This run uses the IHP SG13G2 PDK with a modified .lib file. The gates' delay, capacitance and power values were changed, so the results differ from those of the original IHP SG13G2. The other PDK files (.lef, .gds, wire RC) are unchanged.

### src/rtl/barrel_shift_sequencer.sv
// Step-rate controller for the 8-bit barrel-shifter datapath: button edge detection,
// load/config capture and prescaled single-step shift strobes.
module barrel_shift_sequencer #(
    parameter int unsigned TICK_DIV = 25_000_000
) (
    input  logic       clk,
    input  logic       rst_n,
    input  logic [7:0] sw,
    input  logic       btn_start,
    input  logic       btn_stop,
    input  logic       btn_load,
    output logic       busy,
    output logic       done,
    output logic       sh_load,
    output logic [7:0] sh_load_data,
    output logic       sh_en,
    output logic       sh_dir,
    output logic       sh_rot,
    output logic [2:0] sh_amt,
    output logic [2:0] steps_left
);

    localparam int unsigned CW = (TICK_DIV > 1) ? $clog2(TICK_DIV) : 1;
    localparam logic [CW-1:0] CNT_LAST = CW'(TICK_DIV - 32'd1);

    typedef enum logic [0:0] {
        ST_IDLE = 1'b0,
        ST_RUN  = 1'b1
    } state_t;

    state_t        state_r, state_nx_s;
    logic [CW-1:0] cnt_r, cnt_nx_s;
    logic          counted_r, counted_nx_s;
    logic          prev_start_r, prev_stop_r, prev_load_r;
    logic          start_edge_s, stop_edge_s, load_edge_s;
    logic          busy_nx_s, done_nx_s, load_nx_s, en_nx_s;
    logic          dir_nx_s, rot_nx_s;
    logic [7:0]    data_nx_s;
    logic [2:0]    amt_nx_s, steps_nx_s;

    assign start_edge_s = btn_start & ~prev_start_r;
    assign stop_edge_s  = btn_stop  & ~prev_stop_r;
    assign load_edge_s  = btn_load  & ~prev_load_r;

    // Next-state and next-output decode; stop outranks load, load outranks start.
    always_comb begin
        state_nx_s   = state_r;
        cnt_nx_s     = cnt_r;
        counted_nx_s = counted_r;
        busy_nx_s    = busy;
        done_nx_s    = 1'b0;
        load_nx_s    = 1'b0;
        en_nx_s      = 1'b0;
        data_nx_s    = sh_load_data;
        dir_nx_s     = sh_dir;
        rot_nx_s     = sh_rot;
        amt_nx_s     = sh_amt;
        steps_nx_s   = steps_left;
        case (state_r)
            ST_IDLE: begin
                if (stop_edge_s) begin
                    state_nx_s = ST_IDLE;
                end else if (load_edge_s) begin
                    data_nx_s = sw;
                    load_nx_s = 1'b1;
                end else if (start_edge_s) begin
                    amt_nx_s     = sw[2:0];
                    dir_nx_s     = sw[3];
                    rot_nx_s     = sw[4];
                    steps_nx_s   = sw[7:5];
                    counted_nx_s = (sw[7:5] != 3'd0);
                    cnt_nx_s     = '0;
                    busy_nx_s    = 1'b1;
                    state_nx_s   = ST_RUN;
                end else begin
                    state_nx_s = ST_IDLE;
                end
            end
            ST_RUN: begin
                if (stop_edge_s) begin
                    busy_nx_s  = 1'b0;
                    state_nx_s = ST_IDLE;
                end else if (counted_r && sh_en && (steps_left == 3'd0)) begin
                    // the final strobe is on the outputs now; close the run
                    busy_nx_s  = 1'b0;
                    done_nx_s  = 1'b1;
                    state_nx_s = ST_IDLE;
                end else if (cnt_r == CNT_LAST) begin
                    cnt_nx_s = '0;
                    en_nx_s  = 1'b1;
                    if (counted_r) begin
                        steps_nx_s = steps_left - 3'd1;
                    end else begin
                        steps_nx_s = 3'd0;
                    end
                end else begin
                    cnt_nx_s = cnt_r + {{(CW-1){1'b0}}, 1'b1};
                end
            end
            default: begin
                busy_nx_s  = 1'b0;
                state_nx_s = ST_IDLE;
            end
        endcase
    end

    // State, prescaler, button history and registered outputs.
    always_ff @(posedge clk or negedge rst_n) begin
        if (!rst_n) begin
            state_r      <= ST_IDLE;
            cnt_r        <= '0;
            counted_r    <= 1'b0;
            prev_start_r <= 1'b1;
            prev_stop_r  <= 1'b1;
            prev_load_r  <= 1'b1;
            busy         <= 1'b0;
            done         <= 1'b0;
            sh_load      <= 1'b0;
            sh_load_data <= 8'h00;
            sh_en        <= 1'b0;
            sh_dir       <= 1'b0;
            sh_rot       <= 1'b0;
            sh_amt       <= 3'd0;
            steps_left   <= 3'd0;
        end else begin
            state_r      <= state_nx_s;
            cnt_r        <= cnt_nx_s;
            counted_r    <= counted_nx_s;
            prev_start_r <= btn_start;
            prev_stop_r  <= btn_stop;
            prev_load_r  <= btn_load;
            busy         <= busy_nx_s;
            done         <= done_nx_s;
            sh_load      <= load_nx_s;
            sh_load_data <= data_nx_s;
            sh_en        <= en_nx_s;
            sh_dir       <= dir_nx_s;
            sh_rot       <= rot_nx_s;
            sh_amt       <= amt_nx_s;
            steps_left   <= steps_nx_s;
        end
    end

endmodule

### config.mk
export PLATFORM = ihp-sg13g2
export DESIGN_NAME = barrel_shift_sequencer
export DESIGN_NICKNAME = d
export VERILOG_FILES = /design/src/rtl/barrel_shift_sequencer.sv
export SDC_FILE = /design/constraint.sdc
export NUM_CORES = 1
export LEC_CHECK = 0
export BUFFER_PORTS_ARGS = -buffer_cell sg13g2_buf_2
export CORE_MARGIN = 20
export CORE_UTILIZATION = 48
export CTS_CLUSTER_SIZE = 7
export DETAILED_ROUTE_END_ITERATION = 10
export LIB_FILES = /design/modified/sg13g2_stdcell_typ_1p20V_25C.lib
export PLACE_DENSITY = 0.78
export SLEW_MARGIN = 20
export SYNTH_ARGS = -nofsm -noshare
export SYNTH_HDL_FRONTEND = slang
export SYNTH_SLANG_ARGS = --single-unit
### constraint.sdc
create_clock -name clk -period 1.1 [get_ports clk]
set_input_delay 0 -clock clk [delete_from_list [all_inputs] [get_ports clk]]
set_output_delay 0 -clock clk [all_outputs]
set_load 0.005 [all_outputs]
### ihp-sg13g2_excerpts/config.mk
# Excerpt of ihp-sg13g2/config.mk
# The design's config.mk overrides what is set with ?=.
export DONT_USE_CELLS += \
sg13g2_lgcp_1 \
sg13g2_sighold \
sg13g2_slgcp_1 \
sg13g2_dfrbp_2
export IO_PLACER_V ?= Metal2
export IO_PLACER_H ?= Metal3
export CORE_MARGIN ?= 17.5
export PLACE_DENSITY ?= 0.65
export MIN_ROUTING_LAYER    ?= Metal2
export MAX_ROUTING_LAYER    ?= Metal5
### ihp-sg13g2_excerpts/tech.lef
# Excerpt of ihp-sg13g2/lef/sg13g2_tech.lef
LAYER Metal1
  TYPE ROUTING ;
  DIRECTION HORIZONTAL ;
  PITCH 0.42 ;
  WIDTH 0.16 ;
END Metal1
LAYER Metal2
  TYPE ROUTING ;
  DIRECTION VERTICAL ;
  PITCH 0.48 ;
  WIDTH 0.20 ;
END Metal2
LAYER Metal3
  TYPE ROUTING ;
  DIRECTION HORIZONTAL ;
  PITCH 0.42 ;
  WIDTH 0.20 ;
END Metal3
LAYER Metal4
  TYPE ROUTING ;
  DIRECTION VERTICAL ;
  PITCH 0.48 ;
  WIDTH 0.20 ;
END Metal4
LAYER Metal5
  TYPE ROUTING ;
  DIRECTION HORIZONTAL ;
  PITCH 0.42 ;
  WIDTH 0.20 ;
END Metal5
# Excerpt of ihp-sg13g2/lef/sg13g2_stdcell.lef
SITE CoreSite
  CLASS CORE ;
  SIZE 0.48 BY 3.78 ;
END CoreSite
### ihp-sg13g2_excerpts/setRC.tcl
# Excerpt of ihp-sg13g2/setRC.tcl
# kohm/um and pF/um, for estimates until the routed wires are extracted.
set_layer_rc -layer Metal2 -resistance 2.53519E-03 -capacitance 1.69121E-04
set_layer_rc -layer Metal3 -resistance 1.54329E-03 -capacitance 1.82832E-04
set_layer_rc -layer Metal4 -resistance 6.31424E-04 -capacitance 1.66454E-04
set_layer_rc -layer Metal5 -resistance 6.84051E-04 -capacitance 8.57431E-05
set_wire_rc -signal -resistance 2.07259E-03 -capacitance 1.73072E-04
set_wire_rc -clock -resistance 2.48603E-03 -capacitance 1.44812E-04
### ihp-sg13g2_excerpts/modified/cells.lib
/* modified .lib: these are not the original PDK's values */
/* Excerpt of the modified library that the flow read. Cells: for some kinds of gate, the type with
   the most total area after synthesis (run 1). It also covers part of the worst setup path after
   synthesis (run 1). Delay tables are given for some arcs of that path, cut to the rows and columns
   near its slews and loads. Further tables are examples, with their first few index points only.
   Everything else is left out. */
/* /design/modified/sg13g2_stdcell_typ_1p20V_25C.lib (modified) */
library (sg13g2_stdcell_typ_1p20V_25C) {
  delay_model : table_lookup;
  capacitive_load_unit (1,pf);
  leakage_power_unit : "1pW";
  time_unit : "1ns";
  voltage_unit : "1V";
  nom_voltage : 1.2;
  power_lut_template (POWER_7x7ds1) {
    variable_1 : input_transition_time;
    variable_2 : total_output_net_capacitance;
  }
  lu_table_template (TIMING_DELAY_7x7ds1) {
    variable_1 : input_net_transition;
    variable_2 : total_output_net_capacitance;
  }
  power_lut_template (passive_POWER_7x1ds1) {
    variable_1 : input_transition_time;
  }
  cell (sg13g2_a21oi_1) {
    area : 9.072;
    cell_leakage_power : 108.753;
    pin (Y) {
      direction : "output";
      function : "!((A1*A2)+B1)";
      timing () {
        related_pin : "A2";
        timing_sense : negative_unate;
        timing_type : combinational;
        cell_rise (TIMING_DELAY_7x7ds1) {
          index_1 ("0.0186, 0.0966");
          index_2 ("0.001, 0.0234, 0.039");
          values ( \
            "0.0285717, 0.0969545, 0.143935", \
            "0.0432247, 0.114211, 0.161265" \
          );
        }
      }
    }
    pin (A1) {
      direction : "input";
      capacitance : 0.00352629;
    }
    pin (A2) {
      direction : "input";
      capacitance : 0.0035679;
    }
    pin (B1) {
      direction : "input";
      capacitance : 0.0033676;
    }
  }
  cell (sg13g2_and4_1) {
    area : 14.5152;
    cell_leakage_power : 77.4736;
    pin (X) {
      direction : "output";
      function : "(A*B*C*D)";
      timing () {
        related_pin : "B";
        timing_sense : positive_unate;
        timing_type : combinational;
        cell_rise (TIMING_DELAY_7x7ds1) {
          index_1 ("0.0186, 0.0966");
          index_2 ("0.001, 0.0234");
          values ( \
            "0.123756, 0.204473", \
            "0.152335, 0.233329" \
          );
        }
      }
    }
    pin (A) {
      direction : "input";
      capacitance : 0.00296221;
    }
    pin (B) {
      direction : "input";
      capacitance : 0.00311974;
    }
    pin (C) {
      direction : "input";
      capacitance : 0.00311399;
    }
    pin (D) {
      direction : "input";
      capacitance : 0.00312394;
    }
  }
  cell (sg13g2_buf_1) {
    area : 7.2576;
    cell_leakage_power : 115.833;
    pin (X) {
      direction : "output";
      function : "A";
    }
    pin (A) {
      direction : "input";
      capacitance : 0.00237656;
    }
  }
  cell (sg13g2_buf_4) {
    area : 14.5152;
    pin (X) {
      direction : "output";
      function : "A";
      timing () {
        related_pin : "A";
        timing_sense : positive_unate;
        timing_type : combinational;
        cell_fall (TIMING_DELAY_7x7ds1) {
          index_1 ("0.0186, 0.0966");
          index_2 ("0.001, 0.0936");
          values ( \
            "0.0380912, 0.0772541", \
            "0.0609055, 0.100684" \
          );
        }
      }
    }
    pin (A) {
      direction : "input";
      capacitance : 0.00388726;
    }
  }
  cell (sg13g2_dfrbpq_1) {
    area : 48.9888;
    cell_leakage_power : 541.147;
    pin (Q) {
      direction : "output";
      function : "IQ";
      timing () {
        related_pin : "CLK";
        timing_sense : non_unate;
        timing_type : rising_edge;
        cell_rise (TIMING_DELAY_7x7ds1) {
          index_1 ("0.0186, 0.0966, 0.174");
          index_2 ("0.001, 0.0234");
          values ( \
            "0.142244, 0.201616", \
            "0.176434, 0.236329", \
            "0.199792, 0.259578" \
          );
        }
      }
    }
    pin (CLK) {
      direction : "input";
      capacitance : 0.00265889;
      internal_power () {
        rise_power (passive_POWER_7x1ds1) {
          index_1 ("0.0186, 0.0966, 0.174");
          values ( \
            "0.013919, 0.0134322, 0.0134655" \
          );
        }
      }
    }
    pin (D) {
      direction : "input";
      capacitance : 0.00136284;
    }
    pin (RESET_B) {
      direction : "input";
      capacitance : 0.00488319;
    }
    ff (IQ,IQN) {
      clear : "RESET_B'";
      clocked_on : "CLK";
      next_state : "D";
    }
  }
  cell (sg13g2_inv_1) {
    area : 5.4432;
    cell_leakage_power : 41.5821;
    pin (Y) {
      direction : "output";
      function : "!(A)";
      timing () {
        related_pin : "A";
        timing_sense : negative_unate;
        timing_type : combinational;
        cell_rise (TIMING_DELAY_7x7ds1) {
          index_1 ("0.0186, 0.0966");
          index_2 ("0.001, 0.0234, 0.039");
          values ( \
            "0.0127501, 0.0526361, 0.0794449", \
            "0.0246967, 0.078975, 0.106852" \
          );
        }
      }
    }
    pin (A) {
      direction : "input";
      capacitance : 0.00301082;
    }
  }
  cell (sg13g2_mux2_1) {
    area : 18.144;
    cell_leakage_power : 152.73;
    pin (X) {
      direction : "output";
      function : "(!S*A0)+(S*A1)";
      timing () {
        related_pin : "A0";
        timing_sense : positive_unate;
        timing_type : combinational;
        cell_rise (TIMING_DELAY_7x7ds1) {
          index_1 ("0.0186, 0.0966, 0.174");
          index_2 ("0.001, 0.0234");
          values ( \
            "0.0427694, 0.0810001", \
            "0.0619949, 0.100406", \
            "0.0750777, 0.113972" \
          );
        }
      }
      internal_power () {
        related_pin : "S";
        rise_power (POWER_7x7ds1) {
          index_1 ("0.0186, 0.0966, 0.174");
          index_2 ("0.001, 0.0234");
          values ( \
            "0.0107106, 0.0111597", \
            "0.0106028, 0.0110291", \
            "0.010566, 0.0109088" \
          );
        }
      }
    }
    pin (A0) {
      direction : "input";
      capacitance : 0.00266933;
    }
    pin (A1) {
      direction : "input";
      capacitance : 0.00276923;
    }
    pin (S) {
      direction : "input";
      capacitance : 0.0048483;
    }
  }
  cell (sg13g2_nand2_1) {
    area : 7.2576;
    cell_leakage_power : 61.7467;
    pin (Y) {
      direction : "output";
      function : "!(A*B)";
    }
    pin (A) {
      direction : "input";
      capacitance : 0.0024819;
    }
    pin (B) {
      direction : "input";
      capacitance : 0.00256118;
    }
  }
  cell (sg13g2_nand3_1) {
    area : 9.072;
    pin (Y) {
      direction : "output";
      function : "!(A*B*C)";
      timing () {
        related_pin : "C";
        timing_sense : negative_unate;
        timing_type : combinational;
        cell_fall (TIMING_DELAY_7x7ds1) {
          index_1 ("0.0186, 0.0966");
          index_2 ("0.001, 0.0234, 0.039");
          values ( \
            "0.0297186, 0.100107, 0.14843", \
            "0.0431043, 0.116357, 0.164939" \
          );
        }
      }
    }
    pin (A) {
      direction : "input";
      capacitance : 0.0024766;
    }
    pin (B) {
      direction : "input";
      capacitance : 0.00258816;
    }
    pin (C) {
      direction : "input";
      capacitance : 0.00256209;
    }
  }
  cell (sg13g2_nor2_1) {
    area : 7.2576;
    cell_leakage_power : 75.4604;
    pin (Y) {
      direction : "output";
      function : "!(A+B)";
      timing () {
        related_pin : "A";
        timing_sense : negative_unate;
        timing_type : combinational;
        cell_rise (TIMING_DELAY_7x7ds1) {
          index_1 ("0.0186, 0.0966");
          index_2 ("0.001, 0.0234, 0.039");
          values ( \
            "0.0302025, 0.1245, 0.189141", \
            "0.0472396, 0.146909, 0.211767" \
          );
        }
      }
    }
    pin (A) {
      direction : "input";
      capacitance : 0.00364882;
    }
    pin (B) {
      direction : "input";
      capacitance : 0.00350287;
    }
  }
  cell (sg13g2_o21ai_1) {
    area : 9.072;
    cell_leakage_power : 68.3856;
    pin (Y) {
      direction : "output";
      function : "!((A1+A2)*B1)";
      timing () {
        related_pin : "A1";
        timing_sense : negative_unate;
        timing_type : combinational;
        cell_rise (TIMING_DELAY_7x7ds1) {
          index_1 ("0.0186, 0.0966, 0.174");
          index_2 ("0.001, 0.0234");
          values ( \
            "0.0387681, 0.129704", \
            "0.055302, 0.148499", \
            "0.0660527, 0.164584" \
          );
        }
      }
    }
    pin (A1) {
      direction : "input";
      capacitance : 0.00316926;
    }
    pin (A2) {
      direction : "input";
      capacitance : 0.00314016;
    }
    pin (B1) {
      direction : "input";
      capacitance : 0.00301705;
    }
  }
  cell (sg13g2_or4_1) {
    area : 14.5152;
    cell_leakage_power : 125.35;
    pin (X) {
      direction : "output";
      function : "(A+B+C+D)";
      timing () {
        related_pin : "C";
        timing_sense : positive_unate;
        timing_type : combinational;
        cell_fall (TIMING_DELAY_7x7ds1) {
          index_1 ("0.0186, 0.0966");
          index_2 ("0.001, 0.0234");
          values ( \
            "0.129666, 0.197244", \
            "0.149655, 0.217732" \
          );
        }
      }
    }
    pin (A) {
      direction : "input";
      capacitance : 0.00225143;
    }
    pin (B) {
      direction : "input";
      capacitance : 0.00217252;
    }
    pin (C) {
      direction : "input";
      capacitance : 0.00214402;
    }
    pin (D) {
      direction : "input";
      capacitance : 0.00207259;
    }
  }
  cell (sg13g2_xnor2_1) {
    area : 14.5152;
    cell_leakage_power : 126.599;
    pin (Y) {
      direction : "output";
      function : "!(A^B)";
      timing () {
        related_pin : "A";
        timing_sense : non_unate;
        timing_type : combinational;
        cell_rise (TIMING_DELAY_7x7ds1) {
          index_1 ("0.0186, 0.0966");
          index_2 ("0.001, 0.0234, 0.039");
          values ( \
            "0.0369893, 0.126762, 0.187916", \
            "0.0557177, 0.148636, 0.210038" \
          );
        }
      }
      internal_power () {
        related_pin : "B";
        rise_power (POWER_7x7ds1) {
          index_1 ("0.0186, 0.0966");
          index_2 ("0.001, 0.0234, 0.039");
          values ( \
            "0.00723874, 0.00720866, 0.00704443", \
            "0.0069319, 0.00707536, 0.0070405" \
          );
        }
      }
    }
    pin (A) {
      direction : "input";
      capacitance : 0.0062964;
    }
    pin (B) {
      direction : "input";
      capacitance : 0.00569891;
    }
  }
}
(results with the modified .lib)
# [Use of the excerpt's cells after synthesis (run 1)]
[synth_cell_usage] cell="dfrbpq_1" count=50 total_area_um2=2449.4
[synth_cell_usage] cell="mux2_1" count=13 total_area_um2=235.9
[synth_cell_usage] cell="xnor2_1" count=15 total_area_um2=217.7
[synth_cell_usage] cell="nor2_1" count=25 total_area_um2=181.4
[synth_cell_usage] cell="nand2_1" count=19 total_area_um2=137.9
[synth_cell_usage] cell="o21ai_1" count=12 total_area_um2=108.9
[synth_cell_usage] cell="a21oi_1" count=11 total_area_um2=99.8
[synth_cell_usage] cell="inv_1" count=16 total_area_um2=87.1
[synth_cell_usage] cell="nand3_1" count=9 total_area_um2=81.6
[synth_cell_usage] cell="and4_1" count=4 total_area_um2=58.1
[synth_cell_usage] cell="or4_1" count=4 total_area_um2=58.1
[synth_cell_usage] cell="buf_1" count=7 total_area_um2=50.8
[synth_cell_usage] cell="buf_4" count=1 total_area_um2=14.5
[synth_cell_usage] cell="types not in the excerpt (13)" count=59 total_area_um2=625.9
[synth_cell_usage] cell="total" count=245 total_area_um2=4407.1

# [Worst setup path after synthesis (run 1), arc by arc]
# Ideal clock, no wire load.
[synth_path_start] kind="flip-flop to flip-flop" launch_clock_arrival_ns=0.0000
[synth_path_arcs] cell="dfrbpq_1" pins="CLK to Q" edge_in_out="rise to rise" input_slew_ns=0.0000 output_load_pF=0.0184 arc_delay_ns=0.1801
[synth_path_arcs] cell="and4_1" pins="B to X" edge_in_out="rise to rise" input_slew_ns=0.0763 output_load_pF=0.0080 arc_delay_ns=0.1703
[synth_path_arcs] cell="nand3_1" pins="C to Y" edge_in_out="rise to fall" input_slew_ns=0.0568 output_load_pF=0.0145 arc_delay_ns=0.0796
[synth_path_arcs] cell="or4_1" pins="C to X" edge_in_out="fall to fall" input_slew_ns=0.0752 output_load_pF=0.0037 arc_delay_ns=0.1524
[synth_path_arcs] cell="buf_4" pins="A to X" edge_in_out="fall to fall" input_slew_ns=0.0347 output_load_pF=0.0244 arc_delay_ns=0.0527
[synth_path_arcs] cell="or3_1" pins="B to X" edge_in_out="fall to fall" input_slew_ns=0.0206 output_load_pF=0.0035 arc_delay_ns=0.1071
[synth_path_arcs] cell="a21oi_1" pins="A2 to Y" edge_in_out="fall to rise" input_slew_ns=0.0280 output_load_pF=0.0014 arc_delay_ns=0.0314
[synth_path_end] arrival_ns=0.7736 required_ns=0.9942 path_slack_ns=0.2206

(results with the modified .lib)
==> flow_summary.json, run 1 <==
{
  "drc": 0,
  "synthesis.area_um2": 4407,
  "grt_antenna_before_repair": 0,
  "cp_slowest_cell": "dfrbpq_1",
  "grt_pass1_vias": 1940,
  "ys_types": 26,
  "cpMostUsedCell": "or4_1",
  "dpl-instance-area_um2": 4781,
  "tightest_slew_ps": 265.6,
  "synth_ff_type": "dfrbpq_1",
  "cp.arrival_ps": 1040,
  "layout-drive-gt1-share_pct": 15.82,
  "leakage_nw": 175.5,
  "yosysWarningCount": 1,
  "avgViaCountPerCell": 6.146,
  "clk_latency_ps": 130,
  "initial_core_util_pct": 50.86,
  "fin_setup_tns_ps": 0,
  "end_kind": "flop",
  "synth.ff_latch_count": 50,
  "crit_path_start_kind": "flop",
  "grt_max_degree": 9,
  "drv_fanout": 0,
  "portBuffers": 32,
  "die_area_um2": 18450,
  "worstReg2RegStart": "cnt_r[18]",
  "fp.dieH_um": 135.8,
  "row_count": 24,
  "synthTopCellsByArea": "dfrbpq_1 (56%), mux2_1 (5.4%), xnor2_1 (4.9%), nor2_1 (4.1%), nor4_1 (3.2%)",
  "ctsHtreeMaxLevel": 3,
  "yosysMostFrequentCell": "dfrbpq_1",
  "hpwlAfterDp_um": 5810,
  "status": "finished, final reports clean",
  "crit_chain": "and3_1 -> nand3_1 -> or4_1 -> buf_1 -> or4_1 -> nand4_1",
  "crit_end": "steps_left[0]",
  "ios": 33,
  "gp_congestion": 0.4635,
  "antenna_left": 0,
  "cts_inserted_buffers": 9,
  "syn_nets": 258,
  "yosysSeqAreaShare_pct": 55.58,
  "wl_um": 7681,
  "grt_usage_pct": 6.080,
  "synthTopCellsByCount": "dfrbpq_1 (50), nor2_1 (25), nand2_1 (19)",
  "drt_pass1_iterations": 4,
  "max-vdd-ir-drop_mv": 7.684,
  "core_area_um2": 8666,
  "cts_tree": "built",
  "yosysTopAreaCellShare_pct": 55.58,
  "cts_sinks": 50,
  "maxCapViolCount": 0,
  "powerDensity_nw_per_um2": 1014,
  "max_stage_delay_ps": 220,
  "ff2ff_path_depth": 6,
  "cts_setup_buffers": 0,
  "antenna_cells": 0,
  "taps": 0,
  "syn_area_per_cell_um2": 17.99,
  "synth_cells": 245,
  "hold_viol_final": 0,
  "period_minus_slack_ps": 1009,
  "globalRouteOverflowTotal": 0,
  "critPathRequiredTime_ps": 1130,
  "nFillCells": 452,
  "fin_area_um2": 5147,
  "synth_top_area_cell": "dfrbpq_1",
  "syn2layout_area_growth_pct": 16.80,
  "finClkSkew_ps": 2.361,
  "clk_path_buf_depth": 2,
  "wl_per_cell_um": 24.31,
  "max_slew_margin_pct": 89.41,
  "final-setup-viol-count": 0,
  "grt_pass1_wl_um": 12230,
  "max_freq_ghz": 0.9912,
  "drtIter0Drc": 128,
  "r2r-end": "steps_left[0]",
  "vias": 1942,
  "clk_pin_slew_ps": 30,
  "nets": 325,
  "crit_start": "cnt_r[18]",
  "die_w_um": 135.8,
  "path_max_fanout": 8,
  "clk_root_buffer_cell": "buf_4",
  "drv_slew": 0,
  "rsz0062_at_grt": "no",
  "r2r_setup_slack_ps": 90,
  "worst-setup-path-type": "flop to flop",
  "fin_crit_sh_pct": 91.71,
  "hold_path.class": "input port to asynchronous set/reset pin"
}
kinds of logic after synthesis:
family,share of synthesized area [%]
AOI/OAI and AO/OA,6.049
xor gates and xnor gates,4.940
and+or+nand+nor,23.80
DFF,55.58
buffers and inverters,4.282
muxes,5.352
state kept, by name, summed over array words and instances, names as in the netlist:
signal,cells
busy,1
cnt_r,25
counted_r,1
done,1
prev_load_r,1
prev_start_r,1
prev_stop_r,1
sh_amt,3
sh_dir,1
sh_en,1
sh_load,1
sh_load_data,8
sh_rot,1
state_r,1
steps_left,3
per-stage QoR:
step / setup slack, ps / cells / power [mW] / utilization, % / hold WS, ps
after floorplan: 220.6 / 245 / 4.017 / - / 40.62
after global placement: 102.1 / 290 / 4.314 / 55.17 / 80.41
after detailed placement: 60.93 / 290 / 4.342 / 55.17 / 81.85
after CTS: 51.43 / 316 / 5.249 / 59.38 / 37.50
after global routing: 29.50 / 316 / 5.404 / 59.40 / 32.37
final: 91.14 / 316 / 5.220 / 59.40 / 41.14
cell usage in the layout, fill, tap and decap left out:
| master | n |
|---|---|
| a21o_1 | 2 |
| a21oi_1 | 11 |
| a22oi_1 | 3 |
| and2_1 | 5 |
| and3_1 | 4 |
| and4_1 | 4 |
| buf_1 | 22 |
| buf_2 | 41 |
| buf_4 | 9 |
| dfrbpq_1 | 50 |
| dlygate4sd3_1 | 11 |
| inv_1 | 16 |
| mux2_1 | 13 |
| nand2_1 | 19 |
| nand2b_1 | 2 |
| nand3_1 | 9 |
| nand3b_1 | 5 |
| nand4_1 | 6 |
| nor2_1 | 25 |
| nor2b_1 | 2 |
| nor3_1 | 8 |
| nor4_1 | 13 |
| o21ai_1 | 12 |
| or2_1 | 2 |
| or3_1 | 3 |
| or4_1 | 4 |
| xnor2_1 | 15 |
metal layers:
layer	vias up	wire length (µm)	track usage, %
Metal5	-	0	0
Metal2	868	4227	16.01
Metal4	0	204	0
Metal1	1024	-	-
Metal3	50	3249	9.152
worst min-delay path by stage:
| stage | startpoint | end | depth (start not counted) |
|---|---|---|---|
| finish | rst_n | cnt_r[9] | 1 |
| floorplan | btn_load | prev_load_r | 1 |
| detailed placement | btn_start | prev_start_r | 2 |
| global placement | btn_start | prev_start_r | 2 |
| global route | rst_n | cnt_r[9] | 1 |
| CTS | rst_n | cnt_r[9] | 1 |
area by class of cell:
class                           instances  area, µm²  area share (%)
Multi-Input combinational cell        167       1769           34.37
Timing Repair Buffer                   68      656.8           12.76
Clock buffer                           15      185.1           3.595
Sequential cell                        50       2449           47.59
Inverter                               16      87.09           1.692
report_power, final:
| group | switching (mW) | internal [mW] | total (mW) |
|---|---|---|---|
| logic | 0.280 | 0.357 | 0.636 |
| registers | 0.137 | 3.57 | 3.71 |
| clock network | 0.381 | 0.496 | 0.878 |
repair_timing:
action | in CTS | in global routing
hold buffers | 11 | 0
gates resized for setup | 0 | 1
endpoints found under the setup margin | 0 | 3
hold endpoints to repair | 18 | 0
critical path, delay by kind of cell, from the launching register on:
family / cells / cell delay (ps)
buf+inv: 1 / 90
simple gates: 5 / 590
flops: 1 / 220
No activity file was read; power rests on OpenSTA's default activity.
==> inputs of run 2 (changes only) <==
Settings changed: BUFFER_PORTS_ARGS -buffer_cell sg13g2_buf_2 to -buffer_cell sg13g2_buf_4.
(results with the modified .lib)
==> run 2 against run 1 <==
Against the previous run: critical path depth fell by 1; final area rose by 3.2%; global-route usage fell by 0.21 points; total power rose by 2.4%; sequential share of layout area fell by 1.5 points.
==> flow_summary.json, run 2 (synthesized netlist as in run 1, its figures left out) <==
{
  "final-setup-viol-count": 0,
  "hold_path.class": "input port to asynchronous set/reset pin",
  "globalRouteOverflowTotal": 0,
  "largest_register_ffs": 25,
  "cp_top_family": "simple AND/OR/NAND/NOR gates",
  "grt_antenna_before_repair": 0,
  "critPathRequiredTime_ps": 1130,
  "core_area_um2": 8666,
  "syn2layout_area_growth_pct": 20.54,
  "crit_path_start_kind": "flop",
  "die_w_um": 135.8,
  "hpwlAfterDp_um": 5646,
  "cts_resized": 0,
  "period_minus_slack_ps": 999.6,
  "fin_crit_sh_pct": 90.87,
  "nets": 324,
  "dpl-instance-area_um2": 4948,
  "maxCapViolCount": 0,
  "leakage_nw": 171.7,
  "tightest_slew_ps": 277.4,
  "metal4WireLength_um": 201,
  "cp.arrival_ps": 1030,
  "taps": 0,
  "drc": 0,
  "initial_core_util_pct": 50.86,
  "cp_num_buf_inv": 0,
  "antenna_left": 0,
  "drtIter0Drc": 73,
  "layout_commonest_cell": "dfrbpq_1",
  "max-vdd-ir-drop_mv": 7.492,
  "fp.dieH_um": 135.8,
  "cts_tree": "built",
  "finalNonFillerCells": 315,
  "hold_viol_final": 0,
  "status": "finished, final reports clean",
  "clk_latency_ps": 130,
  "grt_max_degree": 9,
  "vias": 1923,
  "worst-setup-path-type": "flop to flop",
  "grt_pass1_wl_um": 11870,
  "dp.cells": 289,
  "drt_pass1_iterations": 5,
  "clk_root_buffer_cell": "buf_4",
  "wl_um": 7411,
  "final_cell_mix": "dfrbpq_1 (50), buf_4 (41), nor2_1 (25)",
  "path_max_fanout": 6,
  "regMostFlops": "cnt_r",
  "drv_slew": 0,
  "portBuffers": 32,
  "wl_metal3_um": 3099,
  "powerDensity_nw_per_um2": 1006,
  "max_freq_ghz": 1.000,
  "avgViaCountPerCell": 6.105,
  "layout-drive-gt1-share_pct": 15.56,
  "reg_top3": "cnt_r (25), sh_load_data (8)",
  "cp_slowest_cell": "dfrbpq_1",
  "grt_pass1_vias": 1994,
  "wl_metal2_um": 4108,
  "drv_fanout": 0,
  "fin_setup_tns_ps": 0,
  "gp_congestion": 0.4650,
  "die_area_um2": 18450,
  "rsz0062_at_grt": "no",
  "grt_usage_pct": 5.872,
  "max_stage_delay_ps": 230,
  "ctsHtreeMaxLevel": 3,
  "wl_per_cell_um": 23.53,
  "max_slew_margin_pct": 88.94,
  "antenna_cells": 0,
  "clk_path_buf_depth": 2,
  "cts_sinks": 50,
  "fin_area_um2": 5313,
  "finClkSkew_ps": 4.716,
  "row_count": 24,
  "clk_pin_slew_ps": 30,
  "ios": 33,
  "cts_inserted_buffers": 9,
  "crit_chain": "and4_1 -> nand3_1 -> or4_1 -> or3_1 -> a21oi_1",
  "fin_total_pwr_mw": 5.347,
  "utilization_pct": 61.31,
  "end_kind": "flop"
}
run 2: what timing repair did:
| item | in CTS | in global routing |
|---|---|---|
| hold endpoints to repair | 18 | 0 |
| setup buffers | 0 | 0 |
| hold buffers | 11 | 0 |
run 2: worst reg2reg max path: stages, from the launching register on:
cell and delay (ps):
dfrbpq_1 230, and4_1 190, nand3_1 100, or4_1 210, or3_1 130, a21oi_1 40
run 2: layer usage:
| metal | part of all wire, % | global-route usage [%] | vias up |
|---|---|---|---|
| Metal1 | - | - | 1030 |
| Metal2 | 55 | 15.29 | 854 |
| Metal3 | 42 | 8.955 | 37 |
| Metal4 | 2.7 | 0.02595 | 2 |
| Metal5 | 0.013 | 0 | - |
run 2: report_power, final:
group | switching (mW) | internal [mW] | total (mW)
combinational | 0.287 | 0.464 | 0.751
sequential | 0.139 | 3.57 | 3.71
clock | 0.392 | 0.497 | 0.889
run 2: layout make-up:
type	instances	area [µm²]
sequential	50	2449
fill	456	3353
clock buffer	15	185.1
multi-input combinational	167	1769
timing repair buffer	67	821.9
inverter	16	87.09
run 2: stage by stage:
step                      setup WS (ps)  hold slack (ps)
after detailed placement          113.9            85.89
final                             100.4            16.94
after CTS                         97.00            15.61
after global placement            133.7            85.30
after global routing              38.32            11.53
after floorplan                   220.6            40.62
run 2: path summary, 6_finish.rpt:
kind	slack (ps)	end	cells past startpoint	startpoint
hold / removal	20	steps_left[1]	1	rst_n
max in group asynchronous	790	prev_start_r	3	rst_n
min in group clk	170	prev_start_r	3	btn_start
hold reg to reg	250	sh_load_data[1]	1	sh_load_data[1]
setup reg to reg	100	cnt_r[24]	5	cnt_r[6]
setup / recovery	100	cnt_r[24]	5	cnt_r[6]
